[config.mk]
export PLATFORM = asap7
export DESIGN_NAME = dataload_pingpong_flat
export DESIGN_NICKNAME = d
export VERILOG_FILES = /design/src/rtl/dataload_pkg.sv /design/src/rtl/dataload_pingpong_if.sv /design/src/rtl/pingpong_pack_buf.sv /design/src/rtl/dataload_pingpong.sv /design/src/flat_wrapper.sv
export SDC_FILE = /design/constraint.sdc
export NUM_CORES = 1
export LEC_CHECK = 0
export BUFFER_PORTS_ARGS = -buffer_cell BUFx2_ASAP7_75t_R
export CAP_MARGIN = 10
export CORE_MARGIN = 2
export CORE_UTILIZATION = 30
export CORNER = TC
export DETAILED_ROUTE_END_ITERATION = 8
export PLACE_DENSITY = 0.61
export SYNTH_ARGS = -nofsm -noshare
export SYNTH_HDL_FRONTEND = slang
export SYNTH_SLANG_ARGS = --single-unit
export TNS_END_PERCENT = 20
[constraint.sdc]
# times in ps, capacitances in fF
create_clock -name clk -period 260 [get_ports clk]
set_input_delay 26 -clock clk [delete_from_list [all_inputs] [get_ports clk]]
set_output_delay 26 -clock clk [all_outputs]
set_load 2 [all_outputs]
[src/rtl/dataload_pkg.sv]
// ---------------------------------------------------------------------------
// dataload_pkg
// Shared definitions for the ping-pong data loader.
//   DEF_DATA_W  : default width of one host bus word
//   load_type_e : selects which packing path a host word is routed to
// ---------------------------------------------------------------------------
package dataload_pkg;

   localparam int DEF_DATA_W = 32;

   typedef enum logic {
      LOAD_WEIGHT = 1'b0,
      LOAD_INPUT  = 1'b1
   } load_type_e;

endpackage

[src/rtl/dataload_pingpong_if.sv]
// ---------------------------------------------------------------------------
// dataload_pingpong_if
// Bundles the host word bus and both consumer handshakes of the loader.
//   data_i / load_en_i / load_type_i / load_ready_o : host word stream
//   flush_i                                         : drop partial vectors
//   input_*  / weight_*                             : packed vector outputs
//   err_o                                           : sticky dropped-word flag
// master = host + consumers, slave = loader.
// ---------------------------------------------------------------------------
interface dataload_pingpong_if
   import dataload_pkg::*;
#(
   parameter int DATA_W   = DEF_DATA_W,
   parameter int IN_WORDS = 8,
   parameter int WT_WORDS = 1
);
   logic [DATA_W-1:0]          data_i;
   logic                       load_en_i;
   logic                       load_type_i;
   logic                       load_ready_o;
   logic                       flush_i;
   logic [IN_WORDS*DATA_W-1:0] input_data_o;
   logic                       input_valid_o;
   logic                       input_ready_i;
   logic [WT_WORDS*DATA_W-1:0] weight_data_o;
   logic                       weight_valid_o;
   logic                       weight_ready_i;
   logic                       err_o;

   modport master (
      output data_i, load_en_i, load_type_i, flush_i, input_ready_i, weight_ready_i,
      input  load_ready_o, input_data_o, input_valid_o, weight_data_o, weight_valid_o, err_o
   );

   modport slave (
      input  data_i, load_en_i, load_type_i, flush_i, input_ready_i, weight_ready_i,
      output load_ready_o, input_data_o, input_valid_o, weight_data_o, weight_valid_o, err_o
   );

endinterface

[src/rtl/pingpong_pack_buf.sv]
// ---------------------------------------------------------------------------
// pingpong_pack_buf
// Packs WORDS narrow words (LSB first) into a double-buffered wide vector.
//   clk, rst_n : clock, synchronous active-low reset
//   wr_en_i    : word offered on data_i
//   data_i     : word to pack
//   flush_i    : restart the partial vector (offered word is discarded)
//   ready_o    : write bank can take a word
//   data_o     : read bank contents
//   valid_o    : read bank holds a complete vector
//   ready_i    : consumer takes the read bank
// ---------------------------------------------------------------------------
module pingpong_pack_buf #(
   parameter int DATA_W = 32,
   parameter int WORDS  = 8
) (
   input  logic                    clk,
   input  logic                    rst_n,
   input  logic                    wr_en_i,
   input  logic [DATA_W-1:0]       data_i,
   input  logic                    flush_i,
   output logic                    ready_o,
   output logic [WORDS*DATA_W-1:0] data_o,
   output logic                    valid_o,
   input  logic                    ready_i
);

   localparam int             CW   = $clog2((WORDS > 2) ? WORDS : 2);
   localparam logic [CW-1:0]  LAST = CW'(WORDS - 1);

   logic [WORDS*DATA_W-1:0] bank_q [2];
   logic [WORDS*DATA_W-1:0] bank_d [2];
   logic [1:0]              full_q, full_d;
   logic [CW-1:0]           cnt_q, cnt_d;
   logic                    wr_bank_q, wr_bank_d;
   logic                    rd_bank_q, rd_bank_d;
   logic                    accept, pop;

   // Ready looks only at registered state, so a bank freed by a pop
   // becomes writable one cycle later.
   assign ready_o = rst_n & ~full_q[wr_bank_q];
   assign valid_o = full_q[rd_bank_q];
   assign data_o  = bank_q[rd_bank_q];

   assign accept  = wr_en_i & ready_o & ~flush_i;
   assign pop     = valid_o & ready_i;

   always_comb begin
      bank_d    = bank_q;
      full_d    = full_q;
      cnt_d     = cnt_q;
      wr_bank_d = wr_bank_q;
      rd_bank_d = rd_bank_q;

      // A pop and a fill always touch different banks: the write bank is
      // never full while the read bank is, unless both are.
      if (pop) begin
         full_d[rd_bank_q] = 1'b0;
         rd_bank_d         = ~rd_bank_q;
      end

      if (flush_i) begin
         cnt_d = '0;
      end else if (accept) begin
         for (int k = 0; k < WORDS; k++) begin
            if (cnt_q == CW'(k)) begin
               bank_d[wr_bank_q][k*DATA_W +: DATA_W] = data_i;
            end
         end
         if (cnt_q == LAST) begin
            full_d[wr_bank_q] = 1'b1;
            wr_bank_d         = ~wr_bank_q;
            cnt_d             = '0;
         end else begin
            cnt_d = cnt_q + CW'(1);
         end
      end
   end

   always_ff @(posedge clk) begin
      if (!rst_n) begin
         bank_q[0] <= '0;
         bank_q[1] <= '0;
         full_q    <= '0;
         cnt_q     <= '0;
         wr_bank_q <= 1'b0;
         rd_bank_q <= 1'b0;
      end else begin
         bank_q    <= bank_d;
         full_q    <= full_d;
         cnt_q     <= cnt_d;
         wr_bank_q <= wr_bank_d;
         rd_bank_q <= rd_bank_d;
      end
   end

endmodule

[src/rtl/dataload_pingpong.sv]
// ---------------------------------------------------------------------------
// dataload_pingpong
// Front-end loader: routes host words to a double-buffered input-vector
// packer or weight-vector packer and flags any word dropped for lack of room.
//   clk   : clock, all logic on the rising edge
//   rst_n : synchronous active-low reset
//   bus   : host word stream, both vector handshakes, flush and err_o
// ---------------------------------------------------------------------------
module dataload_pingpong
   import dataload_pkg::*;
#(
   parameter int DATA_W   = DEF_DATA_W,
   parameter int IN_WORDS = 8,
   parameter int WT_WORDS = 1
) (
   input  logic                clk,
   input  logic                rst_n,
   dataload_pingpong_if.slave  bus
);

   load_type_e load_type;
   logic       in_wr, wt_wr;
   logic       in_ready, wt_ready;
   logic       err_q, err_d;

   assign load_type = load_type_e'(bus.load_type_i);
   assign in_wr     = bus.load_en_i & (load_type == LOAD_INPUT);
   assign wt_wr     = bus.load_en_i & (load_type == LOAD_WEIGHT);

   pingpong_pack_buf #(.DATA_W(DATA_W), .WORDS(IN_WORDS)) u_input_buf (
      .clk     (clk),
      .rst_n   (rst_n),
      .wr_en_i (in_wr),
      .data_i  (bus.data_i),
      .flush_i (bus.flush_i),
      .ready_o (in_ready),
      .data_o  (bus.input_data_o),
      .valid_o (bus.input_valid_o),
      .ready_i (bus.input_ready_i)
   );

   pingpong_pack_buf #(.DATA_W(DATA_W), .WORDS(WT_WORDS)) u_weight_buf (
      .clk     (clk),
      .rst_n   (rst_n),
      .wr_en_i (wt_wr),
      .data_i  (bus.data_i),
      .flush_i (bus.flush_i),
      .ready_o (wt_ready),
      .data_o  (bus.weight_data_o),
      .valid_o (bus.weight_valid_o),
      .ready_i (bus.weight_ready_i)
   );

   assign bus.load_ready_o = (load_type == LOAD_INPUT) ? in_ready : wt_ready;

   // A word discarded by flush is intentional, not an overflow.
   assign err_d = err_q | (bus.load_en_i & ~bus.load_ready_o & ~bus.flush_i);

   always_ff @(posedge clk) begin
      if (!rst_n) begin
         err_q <= 1'b0;
      end else begin
         err_q <= err_d;
      end
   end

   assign bus.err_o = err_q;

endmodule
[src/flat_wrapper.sv]
// flat-port wrapper written by rule: the top's interface ports become plain ports
module dataload_pingpong_flat import dataload_pkg::*;
#(
   parameter int DATA_W   = DEF_DATA_W,
   parameter int IN_WORDS = 8,
   parameter int WT_WORDS = 1
)
  (clk, rst_n, bus_data_i, bus_load_en_i, bus_load_type_i, bus_flush_i, bus_input_ready_i, bus_weight_ready_i, bus_load_ready_o, bus_input_data_o, bus_input_valid_o, bus_weight_data_o, bus_weight_valid_o, bus_err_o);
  dataload_pingpong_if #(.DATA_W(DATA_W), .IN_WORDS(IN_WORDS), .WT_WORDS(WT_WORDS)) bus_i ();
  input  logic clk;
  input  logic rst_n;
  input wire logic [$bits(bus_i.data_i)-1:0] bus_data_i;
  input wire logic [$bits(bus_i.load_en_i)-1:0] bus_load_en_i;
  input wire logic [$bits(bus_i.load_type_i)-1:0] bus_load_type_i;
  input wire logic [$bits(bus_i.flush_i)-1:0] bus_flush_i;
  input wire logic [$bits(bus_i.input_ready_i)-1:0] bus_input_ready_i;
  input wire logic [$bits(bus_i.weight_ready_i)-1:0] bus_weight_ready_i;
  output wire logic [$bits(bus_i.load_ready_o)-1:0] bus_load_ready_o;
  output wire logic [$bits(bus_i.input_data_o)-1:0] bus_input_data_o;
  output wire logic [$bits(bus_i.input_valid_o)-1:0] bus_input_valid_o;
  output wire logic [$bits(bus_i.weight_data_o)-1:0] bus_weight_data_o;
  output wire logic [$bits(bus_i.weight_valid_o)-1:0] bus_weight_valid_o;
  output wire logic [$bits(bus_i.err_o)-1:0] bus_err_o;
  assign bus_i.data_i = bus_data_i;
  assign bus_i.load_en_i = bus_load_en_i;
  assign bus_i.load_type_i = bus_load_type_i;
  assign bus_i.flush_i = bus_flush_i;
  assign bus_i.input_ready_i = bus_input_ready_i;
  assign bus_i.weight_ready_i = bus_weight_ready_i;
  assign bus_load_ready_o = bus_i.load_ready_o;
  assign bus_input_data_o = bus_i.input_data_o;
  assign bus_input_valid_o = bus_i.input_valid_o;
  assign bus_weight_data_o = bus_i.weight_data_o;
  assign bus_weight_valid_o = bus_i.weight_valid_o;
  assign bus_err_o = bus_i.err_o;
  dataload_pingpong #(.DATA_W(DATA_W), .IN_WORDS(IN_WORDS), .WT_WORDS(WT_WORDS)) u_core (.clk(clk), .rst_n(rst_n), .bus(bus_i));
endmodule
==> results.py, run 1 <==
metrics = {
    "routing": {
        "wl_mm": 13.3,
        "ant_nets": 0,
        "drc": 0,
        "wl_per_cell_um": 3.69,
        "drt_first_pass_iters": 4,
        "drtIter0Drc": 852,
        "viasPerCell": 8.59,
        "num_vias": 31000,
    },
    "outcome": {
        "status": "finished, violations left",
        "violations": "max-slew violations, negative setup slack",
    },
    "cells_and_area": {
        "area_growth_pct": 17.9,
        "multi_input_area_um2": 198,
        "fill_cells": 6126,
        "final_cell_mix": "DFFHQNx1 (586), INVx1 (363), OA21x2 (296), AOI221x1 (288), BUFx2 (271)",
        "register_area_um2": 172,
        "final_cells": 3611,
        "diodes": 0,
        "layout_commonest_cell": "DFFHQNx1",
        "drive_gt1_share_pct": 42.0,
        "fin_nets": 3283,
    },
    "cts": {
        "clkSinkCount": 588,
        "cts_tree": "built",
        "clockRootBuffer": "BUFx8",
        "cts_max_path_buffers": 3,
        "insertion_delay_ps": 96,
        "clk_pin_slew_worst_paths_ps": 17,
        "htreeDepth": 2,
        "cts_inserted_buffers": 35,
    },
    "grt": {
        "grt_pass1_vias": 25800,
        "grt_max_degree": 155,
        "gr-total-overflow": 0,
        "grt_pass1_wl_mm": 18.0,
        "grt_usage_pct": 8.88,
    },
    "worst_setup_path": {
        "cp-start-kind": "register",
        "slowest_delay_ps": 82,
        "worstRegToRegCells": 9,
        "cp.arrival_ps": 339,
        "path_buf_inv": 5,
        "critPathKind": "reg -> out",
        "cp.depth": 7,
        "crit_required_ps": 234,
        "path_max_fanout": 7,
        "crit_top_cell": "BUFx12f",
        "path_delay_family": "buffers and inverters",
        "cp_slowest_cell": "DFFHQNx3",
        "path_cells": "BUFx12f -> BUFx12f -> BUFx12f -> BUFx12f -> NAND2x1 -> OA21x2 -> BUFx3",
        "cp-end-kind": "output pin",
    },
    "synth": {
        "syn_avg_cell_area_um2": 0.139,
        "synth_top_area_share_pct": 42.0,
        "synth.area.top_cells": "DFFHQNx1 (42%), AOI221x1 (14%), OA211x2 (7.7%), OA21x2 (7.4%), NAND2x1 (6.9%)",
        "ys_types": 31,
        "syn_inst": 2941,
        "ys_warn_count": 1,
        "syn_area_um2": 408,
        "synth-seq-cells": 588,
        "yosysTopAreaCell": "DFFHQNx1",
        "synth_fp_nets": 2980,
        "yosysSeqAreaShare_pct": 42.0,
    },
    "timing": {
        "hold_violations": 0,
        "skew_ps": 9.13,
        "setup_violations": 808,
        "tightest_slew_ps": 353,
        "max_freq_mhz": 2740,
        "relSlewSlack_pct": -10.2,
        "report.final.slew_viol_count": 74,
        "setup_slack_ps": -105,
        "period_needed_ps": 365,
        "tns_ps": -42212,
        "rsz0062_at_grt": "true",
        "min_period_over_period_pct": 141,
    },
    "die": {
        "die_x_um": 40.9,
        "die_h_um": 40.9,
        "core_area_um2": 1350,
        "die-area_um2": 1670,
        "num_io_pins": 331,
        "rows": 136,
        "start_util_pct": 30.2,
    },
    "min_path": {
        "hp-class": "in -> reg",
        "hold_depth": 2,
    },
    "pwr": {
        "power_switching_share_pct": 23.3,
        "p_seq_share_pct": 51.9,
        "clkPwrFrac_pct": 42.8,
        "combPwrFrac_pct": 5.3,
        "switching_power_w": 0.00122,
        "p_int_w": 0.00401,
        "p_leak_nw": 540,
        "p_per_area_nw_per_um2": 10900,
        "peakVddDrop_mv": 4.96,
    },
    "placed_design": {
        "port_buffers": 330,
        "hpwl_mm": 8.80,
        "dpl.cell_count": 3441,
        "gp_congestion": 0.575,
    },
    "job": {
        "max_cap_viol_count": 0,
    },
}
-- power groups by stage --
stage                     Combinational (W)  Clock (W)  Sequential, W
after detailed placement           0.000263          0        0.00280
after floorplan                    0.000184          0        0.00280
final                              0.000278    0.00224        0.00271
after global routing               0.000290    0.00232        0.00270
after global placement             0.000262          0        0.00280
after CTS                          0.000276    0.00224        0.00271
-- per-layer routing --
metal  up-vias  share of wire (%)  track usage, %  wire [um]
M1       11000                  -               -          -
M2       17700                 39            21.2       5240
M3        2032                 47            17.6       6310
M4         295                 11            2.97       1430
M5           0                2.6            1.39        341
M6           0                  0               0          0
M7           -                  0               0          0
-- cell usage after synthesis --
master	instances
AND4x1	24
OAI21x1	2
AO21x1	25
NOR2x2	3
OA21x2	296
NOR2x1	71
AND2x2	49
NAND2x1	323
OR4x1	210
INVx3	1
INVx2	4
BUFx6f	6
NAND3x1	1
OR5x1	2
OR2x2	2
DFFHQNx1	588
OR3x1	48
NAND2x2	1
AND3x1	10
BUFx4f	2
NOR3x1	1
AND5x1	5
OA211x2	269
INVx1	363
AND2x4	1
OAI22x1	2
BUFx2	276
AOI221x1	288
BUFx3	62
AOI21x1	4
AO31x2	2
-- path summary, 6_finish.rpt --
path | slack, ps | startpoint | endpoint
hold / removal | 5 | bus_data_i[2] | u_core.u_weight_buf.bank_q[34]$_SDFFE_PN0P_
setup reg to reg | -52 | u_core.u_input_buf.wr_bank_q$_SDFFE_PN0P_ | u_core.u_input_buf.bank_q[460]$_SDFFE_PN0P_
hold reg to reg | 57 | u_core.u_input_buf.bank_q[5]$_SDFFE_PN0P_ | u_core.u_input_buf.bank_q[5]$_SDFFE_PN0P_
setup / recovery | -105 | u_core.u_input_buf.rd_bank_q$_SDFFE_PN0P_ | bus_input_data_o[106]
-- cells by family after synthesis --
group | share of synthesized area (%)
AOI/OAI and AO/OA | 30.4
DFF | 42.0
buffers and inverters | 10.5
and+or+nand+nor | 17.1
-- per-stage QoR --
stage               area (um2)  util [%]  hold WS, ps  worst slack [ps]  power (W)
CTS                        465      34.4        0.114              -107    0.00523
global route               481      35.6        0.280              -119    0.00531
floorplan                  409         -         41.7             -6.03    0.00299
finish                     481      35.6         5.11              -105    0.00522
detailed placement         438      32.4         52.9             -28.9    0.00307
global placement           438      32.4         52.4             -29.1    0.00307
-- repair_timing --
| action | 4_1_cts | 5_1_grt |
|---|---|---|
| cloned | 13 | 27 |
| setup endpoints to repair | 800 | 807 |
| setup buffers | 10 | 15 |
| hold endpoints to repair | 68 | 0 |
| hold buffers | 43 | 0 |
| pin swaps | 10 | 35 |
| gates resized for setup | 132 | 222 |
-- flip-flops by register name (all words and copies together) (netlist names) --
signal,flops
u_core.bus.err_o,1
u_core.u_input_buf.bank_q,512
u_core.u_input_buf.rd_bank_q,1
u_core.u_weight_buf.full_q,2
u_core.u_weight_buf.rd_bank_q,1
u_core.u_input_buf.cnt_q,3
u_core.u_weight_buf.bank_q,64
u_core.u_input_buf.full_q,2
u_core.u_input_buf.wr_bank_q,1
u_core.u_weight_buf.wr_bank_q,1
-- area by class of cell --
| class | count | area share (%) |
|---|---|---|
| clock buffers | 55 | 3.09 |
| clock inverters | 8 | 0.209 |
| repair buffers | 612 | 14.5 |
| flip-flops and latches | 588 | 35.6 |
| multi-input cells | 1639 | 41.1 |
| well taps | 341 | 2.07 |
| inverters | 368 | 3.38 |
Power figures use the tool's default switching activity.
==> run 2: changes to the inputs <==
==> constraint.sdc (replaced) <==
# times in ps, capacitances in fF
create_clock -name clk -period 260 [get_ports clk]
set_input_delay 13 -clock clk [delete_from_list [all_inputs] [get_ports clk]]
set_output_delay 13 -clock clk [all_outputs]
set_load 2 [all_outputs]
==> run 2 against run 1 <==
Net effect: the flow finishes with violations (negative setup slack); register-to-register slack improved by 3 ps; core utilization fell by 0.78 points; combinational power rose by 4%; routed wire length rose by 0.23%; clock-buffer cell count fell by 1; non-clock buffer count fell by 5; via count fell by 0.21%; cell count fell by 0.11%; global-route usage rose by 0.10 points; sequential share of layout area rose by 0.80 points; sequential power barely moved; critical endpoint is now bus_input_data_o[14]; largest cell class unchanged; largest power group unchanged.
==> results.py, run 2 (same netlist as run 1, synthesis figures left out) <==
metrics = {
    "worst_setup_path": {
        "cp-end-kind": "output pin",
        "startpoint": "u_core.u_input_buf.rd_bank_q$_SDFFE_PN0P_",
        "cp.arrival_ps": 341,
        "path_delay_family": "buffers and inverters",
        "crit_top_cell": "BUFx12f",
        "slowest_delay_ps": 81,
        "path_buf_inv": 3,
        "critPathKind": "reg -> out",
        "r2r_end": "u_core.u_input_buf.bank_q[169]$_SDFFE_PN0P_",
        "endpoint": "bus_input_data_o[14]",
        "crit_required_ps": 247,
        "worstRegToRegCells": 5,
        "cp_slowest_cell": "DFFHQNx3",
        "path_max_fanout": 32,
        "r2r_setup_slack_ps": -50,
        "cp.depth": 5,
        "cp-start-kind": "register",
        "rr_startpoint": "u_core.u_input_buf.wr_bank_q$_SDFFE_PN0P_",
        "path_cells": "BUFx12f -> BUFx12f -> NAND2x1 -> OA21x2 -> BUFx2",
    },
    "placed_design": {
        "hpwl_mm": 8.75,
        "port_buffers": 330,
        "gp_congestion": 0.570,
        "place_ws_ps": -28.5,
    },
    "routing": {
        "wl_per_cell_um": 3.70,
        "num_vias": 31000,
        "ant_nets": 0,
        "wl_mm": 13.3,
        "drtIter0Drc": 777,
        "drt_first_pass_iters": 5,
        "drc": 0,
        "viasPerCell": 8.58,
    },
    "cts": {
        "htreeDepth": 2,
        "clockRootBuffer": "BUFx8",
        "cts_tree": "built",
        "clk_pin_slew_worst_paths_ps": 22,
        "insertion_delay_ps": 98,
        "cts_inserted_buffers": 35,
        "clkSinkCount": 588,
        "cts_max_path_buffers": 3,
    },
    "outcome": {
        "violations": "negative setup slack",
        "status": "finished, violations left",
    },
    "timing": {
        "rsz0062_at_grt": "true",
        "setup_violations": 797,
        "relSlewSlack_pct": 11.4,
        "hold_violations": 0,
        "min_period_over_period_pct": 136,
        "report.final.slew_viol_count": 0,
        "max_freq_mhz": 2820,
        "tightest_slew_ps": 284,
        "period_needed_ps": 354,
        "setup_slack_ps": -94.3,
        "holdWs_ps": 4.97,
        "skew_ps": 9.99,
    },
    "min_path": {
        "hp-class": "in -> reg",
        "hold_depth": 3,
        "min-delay-start": "bus_data_i[1]",
    },
    "pwr": {
        "peakVddDrop_mv": 5.03,
        "p_per_area_nw_per_um2": 11000,
        "p_leak_nw": 505,
    },
    "cells_and_area": {
        "fill_cells": 6123,
        "multi_input_area_um2": 196,
        "largestRegisters": "u_core.u_input_buf.bank_q: 512 flops, u_core.u_weight_buf.bank_q: 64 flops, u_core.u_input_buf.cnt_q: 3 flops",
        "area_growth_pct": 15.3,
        "fin_nets": 3278,
        "regMostFlops": "u_core.u_input_buf.bank_q",
        "drive_gt1_share_pct": 40.9,
        "diodes": 0,
        "register_area_um2": 172,
        "largest_reg_flops": 512,
        "final_cell_mix": "DFFHQNx1 (586), BUFx2 (369), INVx1 (363), OA21x2 (296), NAND2x1 (290)",
        "layout_commonest_cell": "DFFHQNx1",
    },
    "die": {
        "die-area_um2": 1670,
        "die_x_um": 40.9,
        "die_h_um": 40.9,
        "core_area_um2": 1350,
        "num_io_pins": 331,
        "start_util_pct": 30.2,
        "rows": 136,
    },
    "grt": {
        "gr-total-overflow": 0,
        "grt_max_degree": 173,
        "grt_pass1_wl_mm": 18.2,
        "grt_usage_pct": 8.98,
        "grt_pass1_vias": 26000,
    },
    "job": {
        "max_cap_viol_count": 0,
    },
}
run 2: area by class of cell:
type | instances | share of cell area, %
repair buffers | 607 | 13.2
flip-flops and latches | 588 | 36.4
clock inverters | 10 | 0.229
inverters | 368 | 3.46
clock buffers | 54 | 2.94
multi-input cells | 1639 | 41.6
well taps | 341 | 2.11
run 2: power by group:
group,internal [W],switching [W],leakage (nW),total [W]
sequential,0.00270,0.0000104,129,0.00271
clock,0.00114,0.00102,22.7,0.00216
combinational,0.0000892,0.000198,354,0.000288
run 2: metrics by stage:
stage / util (%) / setup TNS [ps] / total power [W] / std cells / instance area [um2]
6_report: 34.8 / -34310 / 0.00516 / 3607 / 471
5_1_grt: 34.8 / -39193 / 0.00524 / 3607 / 471
4_1_cts: 34.0 / -30445 / 0.00516 / 3578 / 460
3_5_place_dp: 32.3 / -4605 / 0.00307 / 3428 / 436
3_3_place_gp: 32.3 / -4373 / 0.00307 / 3428 / 436
2_1_floorplan: - / -541 / 0.00299 / 2941 / 409
run 2: how the worst min path moves through the flow:
| stage | endpoint | slack (ps) |
|---|---|---|
| after floorplan | u_core.u_weight_buf.full_q[0]$_SDFF_PN0_ | 29 |
| after global placement | u_core.u_input_buf.full_q[0]$_SDFF_PN0_ | 47 |
| after detailed placement | u_core.u_input_buf.full_q[0]$_SDFF_PN0_ | 47 |
| after CTS | u_core.u_input_buf.bank_q[406]$_SDFFE_PN0P_ | 0.2 |
| after global routing | u_core.u_weight_buf.bank_q[38]$_SDFFE_PN0P_ | 0.2 |
| final | u_core.u_weight_buf.bank_q[33]$_SDFFE_PN0P_ | 5 |
run 2: repair_timing:
action	4_1_cts	5_1_grt
hold buffers	78	1
setup endpoints to repair	797	798
resized for setup	27	178
gates cloned	4	19
setup buffers	4	9
pin swaps	0	10
hold endpoints to repair	329	1
run 2: worst register-to-register path, delay by kind of cell, from the launching register on:
family / cells / stage delay [ps]
AO/OA/AOI/OAI: 1 / 36
buffers and inverters: 2 / 60
flip-flops: 1 / 62
AND/OR/NAND/NOR: 2 / 142
run 2: layer usage:
layer / vias to the layer above / track usage (%) / wire [um]
M3: 1963 / 17.7 / 6300
M5: 2 / 1.58 / 391
M7: - / 0 / 0
M4: 285 / 2.94 / 1380
M2: 17700 / 21.5 / 5280
M6: 0 / 0 / 0
M1: 11000 / - / -
